File: config.mk
export PLATFORM = ihp-sg13g2
export DESIGN_NAME = crossfade_ramp
export DESIGN_NICKNAME = d
export VERILOG_FILES = /design/src/rtl/crossfade_pkg.sv /design/src/rtl/crossfade_ramp_sample_divider.sv /design/src/rtl/crossfade_ramp.sv
export SDC_FILE = /design/constraint.sdc
export NUM_CORES = 1
export LEC_CHECK = 0
export BUFFER_PORTS_ARGS = -buffer_cell sg13g2_buf_2
export CAP_MARGIN = 20
export CORE_MARGIN = 20
export CORE_UTILIZATION = 45
export DETAILED_ROUTE_END_ITERATION = 8
export GPL_ROUTABILITY_DRIVEN = 0
export PLACE_DENSITY = 0.75
export SLEW_MARGIN = 10
export SYNTH_ARGS = -nofsm -noshare
export SYNTH_HDL_FRONTEND = slang
export SYNTH_SLANG_ARGS = --single-unit
File: constraint.sdc
create_clock -name clk_i -period 2.6 [get_ports clk_i]
set_input_delay 0.26 -clock clk_i [delete_from_list [all_inputs] [get_ports clk_i]]
set_output_delay 0.26 -clock clk_i [all_outputs]
set_load 0.01 [all_outputs]
File: src/rtl/crossfade_pkg.sv
// Shared types and saturating step helpers for the crossfade level ramp.
package crossfade_pkg;

  localparam int unsigned LEVEL_W = 8;
  localparam logic [LEVEL_W-1:0] LEVEL_MIN = 8'd0;
  localparam logic [LEVEL_W-1:0] LEVEL_MAX = 8'd255;

  typedef logic [1:0] state_t;
  localparam state_t StIdle = 2'd0;
  localparam state_t StUp   = 2'd1;
  localparam state_t StDown = 2'd2;

  // Step toward a higher target, clamping at the target (9-bit sum cannot wrap).
  function automatic logic [LEVEL_W-1:0] step_up(input logic [LEVEL_W-1:0] lvl,
                                                 input logic [LEVEL_W-1:0] tgt,
                                                 input logic [LEVEL_W-1:0] step);
    logic [LEVEL_W:0] sum;
    sum = {1'b0, lvl} + {1'b0, step};
    return (sum >= {1'b0, tgt}) ? tgt : sum[LEVEL_W-1:0];
  endfunction

  // Step toward a lower target; a borrow out means we passed zero, so clamp.
  function automatic logic [LEVEL_W-1:0] step_down(input logic [LEVEL_W-1:0] lvl,
                                                   input logic [LEVEL_W-1:0] tgt,
                                                   input logic [LEVEL_W-1:0] step);
    logic [LEVEL_W:0] diff;
    diff = {1'b0, lvl} - {1'b0, step};
    return (diff[LEVEL_W] || (diff[LEVEL_W-1:0] <= tgt)) ? tgt : diff[LEVEL_W-1:0];
  endfunction

endpackage

File: src/rtl/crossfade_ramp_sample_divider.sv
// Divides a sample strobe by (rate_i + 1), emitting a one-cycle step enable.
module sample_divider #(
  parameter int unsigned RateW = 4
) (
  input  logic             clk_i,
  input  logic             rst_i,
  input  logic             tick_i,
  input  logic             clear_i,
  input  logic [RateW-1:0] rate_i,
  output logic             step_o
);

  logic [RateW-1:0] cnt_q, cnt_d;
  logic             wrap;

  assign wrap   = (cnt_q == rate_i);
  // Clear has priority so a restart never produces a stale step.
  assign step_o = tick_i & ~clear_i & wrap;

  always_comb begin
    cnt_d = cnt_q;
    if (clear_i) begin
      cnt_d = '0;
    end else if (tick_i) begin
      cnt_d = wrap ? '0 : cnt_q + 1'b1;
    end
  end

  always_ff @(posedge clk_i or posedge rst_i) begin
    if (rst_i) begin
      cnt_q <= '0;
    end else begin
      cnt_q <= cnt_d;
    end
  end

endmodule

File: src/rtl/crossfade_ramp.sv
// Turns abrupt crossfader level requests into a sample-paced saturating ramp.
module crossfade_ramp
  import crossfade_pkg::*;
#(
  parameter int unsigned STEP        = 1,
  parameter int unsigned RATE_W      = 4,
  parameter int unsigned RESET_LEVEL = 0
) (
  input  logic               clk_i,
  input  logic               rst_i,
  input  logic               sample_tick_i,
  input  logic [LEVEL_W-1:0] target_i,
  input  logic               target_valid_i,
  input  logic [RATE_W-1:0]  rate_i,
  output logic [LEVEL_W-1:0] level_o,
  output logic               busy_o,
  output logic               done_o
);

  localparam logic [LEVEL_W-1:0] StepC     = LEVEL_W'(STEP);
  localparam logic [LEVEL_W-1:0] ResetLvlC = LEVEL_W'(RESET_LEVEL);

  state_t              state_q, state_d;
  logic [LEVEL_W-1:0]  level_q, level_d;
  logic [LEVEL_W-1:0]  target_q, target_d;
  logic [RATE_W-1:0]   rate_q, rate_d;
  logic                busy_q, busy_d;
  logic                done_q, done_d;
  logic                div_clear;
  logic                div_tick;
  logic                step_en;

  // Ticks are only counted while a ramp is active.
  assign div_tick = sample_tick_i & (state_q != StIdle);

  sample_divider #(
    .RateW (RATE_W)
  ) u_div (
    .clk_i   (clk_i),
    .rst_i   (rst_i),
    .tick_i  (div_tick),
    .clear_i (div_clear),
    .rate_i  (rate_q),
    .step_o  (step_en)
  );

  always_comb begin
    state_d   = state_q;
    level_d   = level_q;
    target_d  = target_q;
    rate_d    = rate_q;
    done_d    = 1'b0;
    div_clear = 1'b0;
    if (target_valid_i) begin
      // A new request always wins over a coincident step.
      target_d  = target_i;
      rate_d    = rate_i;
      div_clear = 1'b1;
      if (target_i > level_q) begin
        state_d = StUp;
      end else if (target_i < level_q) begin
        state_d = StDown;
      end else begin
        state_d = StIdle;
        done_d  = 1'b1;
      end
    end else if (step_en) begin
      case (state_q)
        StUp:    level_d = step_up(level_q, target_q, StepC);
        StDown:  level_d = step_down(level_q, target_q, StepC);
        default: level_d = level_q;
      endcase
      if (level_d == target_q) begin
        state_d = StIdle;
        done_d  = 1'b1;
      end
    end
    busy_d = (state_d != StIdle);
  end

  always_ff @(posedge clk_i or posedge rst_i) begin
    if (rst_i) begin
      state_q  <= StIdle;
      level_q  <= ResetLvlC;
      target_q <= ResetLvlC;
      rate_q   <= '0;
      busy_q   <= 1'b0;
      done_q   <= 1'b0;
    end else begin
      state_q  <= state_d;
      level_q  <= level_d;
      target_q <= target_d;
      rate_q   <= rate_d;
      busy_q   <= busy_d;
      done_q   <= done_d;
    end
  end

  assign level_o = level_q;
  assign busy_o  = busy_q;
  assign done_o  = done_q;

endmodule

# Word-level counts from Yosys, hierarchy flattened
# Index checks and enable logic that the tools add are counted.
# Widths: inputs -> output; s select.
[word_totals]
input_bits = 16
out_inout_bits = 10
wordCells = 47
regBits = 28
[op_classes]
n_eq_ne = 4
add_sub_neg = 3
n_mux = 19
magnitude_cmp = 4
n_reduce_logical = 5
bitwise_logic = 5
[op_table]
columns = ["cell", "n"]
rows = [
  ["$mux 8", 4],
  ["$pmux 8 s2", 1],
  ["$mux 4", 3],
  ["$mux 2", 5],
  ["$add 8x1->9 const B", 1],
  ["$ge 9x8->1", 1],
  ["$sub 8x1->9 const B", 1],
  ["$eq 8x8->1", 1],
  ["$gt 8x8->1", 1],
  ["$le 8x8->1", 1],
  ["$lt 8x8->1", 1],
  ["$mux 1", 6],
  ["$reduce_bool 2->1", 3],
  ["$add 4x1->4 const B", 1],
  ["$eq 4x4->1", 1],
  ["$and 1x1->1", 3],
  ["$eq 2x1->1 const B", 1],
  ["$eq 2x2->1 const B", 1],
  ["$not 1->1", 2],
  ["$reduce_and 2->1", 1],
  ["$logic_or 1x1->1", 1],
]

# Logic depth before layout (Yosys ltp)
[logic_depth]
depth_word = 12
depth_mapped = 14
depth_no_buf = 11

# Cells and area by module
# A second synthesis with hierarchy kept.
[unflattened]
hier_cells = 425
hier_area_um2 = 5323.0
[modules_own_cells]
columns = ["module", "instances", "area_per_inst_um2", "seq_area_each_um2", "cells_each"]
rows = [
  ["crossfade_ramp", 1, 4869.4, 1175.7, 396],
  ["sample_divider", 1, 453.6, 196.0, 29],
]

# Worst setup path after synthesis
# OpenSTA, ideal clock, no wires.
[synth_path]
kind = "register to register"
startpoint = "register level_q[3] (netlist: level_o[3])"
endpoint = "register done_q (netlist: done_o)"
arrival_time_ns = 1.942
t_required_ns = 2.483
period_less_slack_ns = 2.059
path_slack_ns = 0.541
path_stages_with_launch = 13
path_buffers = 1
cell_sequence = "dfrbpq_1 > buf_16 > nor4_2 > a21oi_1 > or4_1 > and3_1 > o21ai_1 > nand2_2 > a221oi_1 > a221oi_1 > or4_1 > nor2_2 > a21o_1"
[synth_between]
elab_chain_cells = 11
[synth_rtl]
columns = ["item", "line", "source"]
rows = [
  ["from (decl)", "crossfade_ramp.sv:24", "logic [LEVEL_W-1:0] level_q, level_d;"],
  ["from (signal assigned)", "crossfade_ramp.sv:84", "level_q <= ResetLvlC;"],
  ["from (signal assigned)", "crossfade_ramp.sv:91", "level_q <= level_d;"],
  ["$sub 8x1->9", "crossfade_pkg.sv:27", "diff = {1'b0, lvl} - {1'b0, step};"],
  ["$le 8x8->1", "crossfade_pkg.sv:28", "return (diff[LEVEL_W] || (diff[LEVEL_W-1:0] <= tgt)) ? tgt : diff[LEVEL_W-1:0];"],
  ["$logic_or 1x1->1", "crossfade_pkg.sv:28", ""],
  ["$mux 8", "crossfade_pkg.sv:28", ""],
  ["$pmux 8 s2", "crossfade_ramp.sv:68", "case (state_q)"],
  ["$mux 8", "crossfade_ramp.sv:67", "end else if (step_en) begin"],
  ["$mux 8", "crossfade_ramp.sv:54", "if (target_valid_i) begin"],
  ["$eq 8x8->1", "crossfade_ramp.sv:73", "if (level_d == target_q) begin"],
  ["$mux 1", "crossfade_ramp.sv:73", ""],
  ["$mux 1", "crossfade_ramp.sv:67", ""],
  ["$mux 1 *", "crossfade_ramp.sv:54", ""],
  ["net done_d", "crossfade_ramp.sv:28", "logic done_q, done_d;"],
  ["to (signal assigned)", "crossfade_ramp.sv:95", "done_q <= done_d;"],
  ["to (decl)", "crossfade_ramp.sv:28", ""],
]
# The timed path passes the listed nets; every way through them passes the cells marked *. The select of a mux whose other input is x is not followed.
# A chain may end at the register's enable or synchronous reset.

# Worst setup path after layout
[layout_path]
startpoint = "register level_q[0] (netlist: level_o[0])"
endpoint = "register done_q (netlist: done_o)"
# Same word-level chain as after synthesis.

==> metrics.txt <==
# TYPE chip_impl_metric gauge
chip_impl_metric{name="cp.arrival",unit="ns"} 2.56
chip_impl_metric{name="taps",unit=""} 0
chip_impl_metric{name="power_switching",unit="mW"} 0.8600
chip_impl_metric{name="cts_made_buffers",unit=""} 5
chip_impl_info{name="timing.critical_path.to_type",value="flop"} 1
chip_impl_metric{name="drv_fanout",unit=""} 0
chip_impl_metric{name="place_worst_setup_slack",unit="ns"} 0.1570
chip_impl_metric{name="floorplan.initialDensity",unit=""} 0.4680
chip_impl_metric{name="wl_per_cell",unit="um"} 26.83
chip_impl_metric{name="worstMarginPinSlew",unit="ns"} 0.3613
chip_impl_metric{name="max_cap_violations",unit=""} 0
chip_impl_metric{name="number_of_nets_in_the_layout",unit=""} 438
chip_impl_metric{name="port-buffer-count",unit=""} 25
chip_impl_metric{name="layout-area-overhead-vs-synth",unit="%"} 3.325
chip_impl_metric{name="synthesis.area",unit="sq um"} 5020
chip_impl_metric{name="cts.clk_slew.worst_paths",unit="ns"} 0.05
chip_impl_info{name="worstPathCellList",value="buf_1 > buf_1 > and2_1 > a221oi_1 > and2_1 > a221oi_1 > nand2_1 > a21oi_1 > a221oi_1 > buf_1 > o21ai_1 > nand4_1 > nand2_1 > a21o_1"} 1
chip_impl_metric{name="post-route-cell-area",unit="sq um"} 5187
chip_impl_metric{name="rows",unit=""} 27
chip_impl_metric{name="io_pins",unit=""} 26
chip_impl_metric{name="worstPathMaxFanout",unit=""} 8
chip_impl_metric{name="power.clock.fraction",unit=""} 0.080
chip_impl_metric{name="drtPass1Iterations",unit=""} 5
chip_impl_metric{name="layout-drive-gt1-share",unit=""} 0.09762
chip_impl_metric{name="drt_drc_violations_left",unit=""} 0
chip_impl_metric{name="synth.lib_cells_used.distinct",unit=""} 33
chip_impl_metric{name="synth.yosys.seq_area_share",unit=""} 0.2732
chip_impl_metric{name="drt-vias-per-instance",unit=""} 7.095
chip_impl_metric{name="route.final.wire_length",unit="mm"} 11.27
chip_impl_metric{name="vias_after_detailed_routing",unit=""} 2980
chip_impl_metric{name="final_core_utilization",unit=""} 0.4835
chip_impl_metric{name="worst_slack",unit="ns"} 0.1215
chip_impl_metric{name="grt.overflow.total",unit=""} 0
chip_impl_metric{name="drv_slew",unit=""} 0
chip_impl_metric{name="internal_power",unit="mW"} 1.150
chip_impl_metric{name="clk_path_buf_depth",unit=""} 2
chip_impl_metric{name="chipWidth",unit="um"} 145.6
chip_impl_metric{name="drtAntennaViolNets",unit=""} 0
chip_impl_metric{name="design_power",unit="mW"} 2.010
chip_impl_metric{name="grt_max_degree",unit=""} 9
chip_impl_metric{name="post_cts_hold_buffer_count",unit=""} 0
chip_impl_metric{name="netlist_instances",unit=""} 393
chip_impl_metric{name="first_global_vias",unit=""} 2863
chip_impl_metric{name="postSynthAreaPerCell",unit="sq um"} 12.77
chip_impl_metric{name="maximum_clock_frequency",unit="MHz"} 403.5
chip_impl_metric{name="synthesized_netlist_net_count",unit=""} 409
chip_impl_info{name="hold_path_class",value="input pin to flop"} 1
chip_impl_metric{name="irDropWorstVdd",unit="mV"} 9.742
chip_impl_metric{name="layout.cells.non_filler",unit=""} 420
chip_impl_metric{name="worst-endpoint-required",unit="ns"} 2.68
chip_impl_metric{name="post-place-cells",unit=""} 414
chip_impl_metric{name="nFillCells",unit=""} 658
chip_impl_metric{name="synth-seq-cells",unit=""} 28
chip_impl_info{name="start_kind",value="flop"} 1
chip_impl_info{name="cp_slowest_cell",value="sg13g2_dfrbpq_1"} 1
chip_impl_info{name="crit_family",value="compound AO/OA/AOI/OAI gates"} 1
chip_impl_metric{name="power-per-cell-area",unit="nW/um^2"} 387.5
chip_impl_info{name="tritoncts",value="done"} 1
chip_impl_info{name="rsz0062_at_grt",value="false"} 1
chip_impl_metric{name="critical_path.n_buffers_inverters",unit=""} 3
chip_impl_metric{name="clock_tree.htree_level_count",unit=""} 2
chip_impl_metric{name="final_antenna_diode_count",unit=""} 0
chip_impl_metric{name="power_share_of_the_combinational_group",unit=""} 0.546
chip_impl_metric{name="placed_area",unit="sq um"} 5080
chip_impl_metric{name="cts.sink_count",unit=""} 28
chip_impl_metric{name="finalSetupTns",unit="ns"} 0
chip_impl_metric{name="number_of_antenna_violations_at_the_first_check_in_global_routing",unit=""} 0
chip_impl_metric{name="first_pass_grt_wire_length",unit="mm"} 17.76
chip_impl_metric{name="worst_clock_skew",unit="ns"} 0.004805
chip_impl_metric{name="maxSlewHeadroom",unit=""} 0.8559
chip_impl_metric{name="dieArea",unit="sq um"} 21210
chip_impl_metric{name="final_period_minus_worst_setup_slack",unit="ns"} 2.478
chip_impl_metric{name="p_leak",unit="nW"} 365.9
chip_impl_metric{name="slowest_delay",unit="ns"} 0.25
chip_impl_info{name="worst-setup-path-type",value="flop to flop"} 1
chip_impl_metric{name="dieHeight",unit="um"} 145.6
chip_impl_metric{name="finalCritPeriodShare",unit=""} 0.9533
chip_impl_metric{name="clock_latency_of_the_later_clocked_register_in_the_worst_skew_pair",unit="ns"} 0.19
chip_impl_metric{name="setup-violations-final",unit=""} 0
chip_impl_metric{name="timing.final.hold_violations",unit=""} 0
chip_impl_metric{name="power_frac_seq",unit=""} 0.375
chip_impl_metric{name="detailed_route_iter0_violations",unit=""} 181
chip_impl_metric{name="synth-warning-count",unit=""} 1
chip_impl_info{name="run_status",value="finished clean"} 1
chip_impl_metric{name="track_usage",unit=""} 0.07086
chip_impl_metric{name="post-dp-hpwl",unit="mm"} 9.136
chip_impl_info{name="cts_root_buf",value="sg13g2_buf_4"} 1
chip_impl_metric{name="hold_slack",unit="ns"} 0.2448
chip_impl_metric{name="core_area",unit="sq um"} 10730
chip_impl_metric{name="power.switching_fraction",unit=""} 0.4279
## registers in the layout, summed over array words and instances, names as in the netlist
register	count
state_q	2
rate_q	4
done_o	1
level_o	8
u_div.cnt_q	4
target_q	8
busy_o	1
## what timing repair did
| action | in CTS | in global routing |
|---|---|---|
| resized for setup | 0 | 3 |
| setup buffers | 0 | 1 |
| setup endpoints to repair | 0 | 4 |
## cell usage after synthesis
cell / count / share of area
sg13g2_nor2_2: 2 / 0.0043
sg13g2_nor4_1: 11 / 0.024
sg13g2_buf_4: 1 / 0.0029
sg13g2_a21oi_1: 37 / 0.067
sg13g2_buf_16: 1 / 0.0090
sg13g2_nand2_1: 42 / 0.061
sg13g2_or3_1: 2 / 0.0051
sg13g2_or4_1: 5 / 0.014
sg13g2_inv_1: 21 / 0.023
sg13g2_nor2_1: 31 / 0.045
sg13g2_nand2b_1: 14 / 0.025
sg13g2_nand2_2: 1 / 0.0022
sg13g2_a21o_1: 13 / 0.033
sg13g2_and4_1: 3 / 0.0087
sg13g2_xor2_1: 4 / 0.012
sg13g2_a221oi_1: 16 / 0.046
sg13g2_xnor2_1: 11 / 0.032
sg13g2_buf_8: 5 / 0.023
sg13g2_buf_1: 22 / 0.032
sg13g2_buf_2: 7 / 0.013
sg13g2_mux2_1: 11 / 0.040
sg13g2_nor4_2: 2 / 0.0087
sg13g2_o21ai_1: 32 / 0.058
sg13g2_dfrbpq_1: 28 / 0.27
sg13g2_a22oi_1: 10 / 0.022
sg13g2_nor3_1: 10 / 0.018
sg13g2_nand3_1: 14 / 0.025
sg13g2_nand4_1: 8 / 0.017
sg13g2_nor3_2: 1 / 0.0033
sg13g2_and3_1: 4 / 0.010
sg13g2_or2_1: 4 / 0.0072
sg13g2_and2_1: 10 / 0.018
sg13g2_nor2b_1: 10 / 0.018
## layout by cell type, fill, tap and decap left out, types with 13 or more instances in the layout
| cell | instances |
|---|---|
| sg13g2_a21o_1 | 13 |
| sg13g2_a21oi_1 | 37 |
| sg13g2_a221oi_1 | 16 |
| sg13g2_buf_1 | 31 |
| sg13g2_buf_2 | 27 |
| sg13g2_dfrbpq_1 | 28 |
| sg13g2_inv_1 | 21 |
| sg13g2_nand2_1 | 41 |
| sg13g2_nand2b_1 | 14 |
| sg13g2_nand3_1 | 14 |
| sg13g2_nor2_1 | 31 |
| sg13g2_o21ai_1 | 32 |
## power by group through the flow
stage	Combinational, mW	Clock (mW)	Sequential (mW)
floorplan	0.870	0	0.722
global placement	1.04	0	0.753
detailed placement	1.06	0	0.757
CTS	1.06	0.164	0.749
global route	1.19	0.180	0.759
finish	1.10	0.161	0.753
## logic make-up after synthesis
kind of cell / synth area share
simple gates: 0.3155
compound gates: 0.2255
buf+inv: 0.1026
flops: 0.2732
xor+xnor: 0.04337
mux: 0.03976
## final cells by class
cell class	count	area, sq um	area share
clock buffer	5	72.58	0.01399
inverter	21	114.3	0.02204
multi-input combinational	308	3159	0.6090
sequential	28	1372	0.2644
timing repair buffer	58	469.9	0.09059
## path summary, 6_finish.rpt
path                                   from             end  slack, ns  depth (start not counted)
worst max-delay path             level_o[0]          done_o       0.12                         14
worst min-delay path            target_i[0]     target_q[0]       0.24                          3
worst max register to register   level_o[0]          done_o       0.12                         14
worst min register to register    rate_q[1]       rate_q[1]       0.34                          1
max in group asynchronous             rst_i          busy_o       1.78                          4
min in group asynchronous             rst_i  u_div.cnt_q[0]       0.51                          3
## routing by layer
metal,up-vias,GRT usage,wire length (um)
Metal1,1466,-,-
Metal2,1370,0.1755,5531
Metal3,138,0.1151,5013
Metal4,6,0,660
Metal5,-,0,65
## worst reg2reg max path, delay by kind of cell (launching register included)
family	cells	stage delay, ns
AOI/OAI and AO/OA	6	0.82
buffers and inverters	3	0.50
DFF	1	0.25
and+or+nand+nor	5	0.80
(Power assumes the default switching activity.)
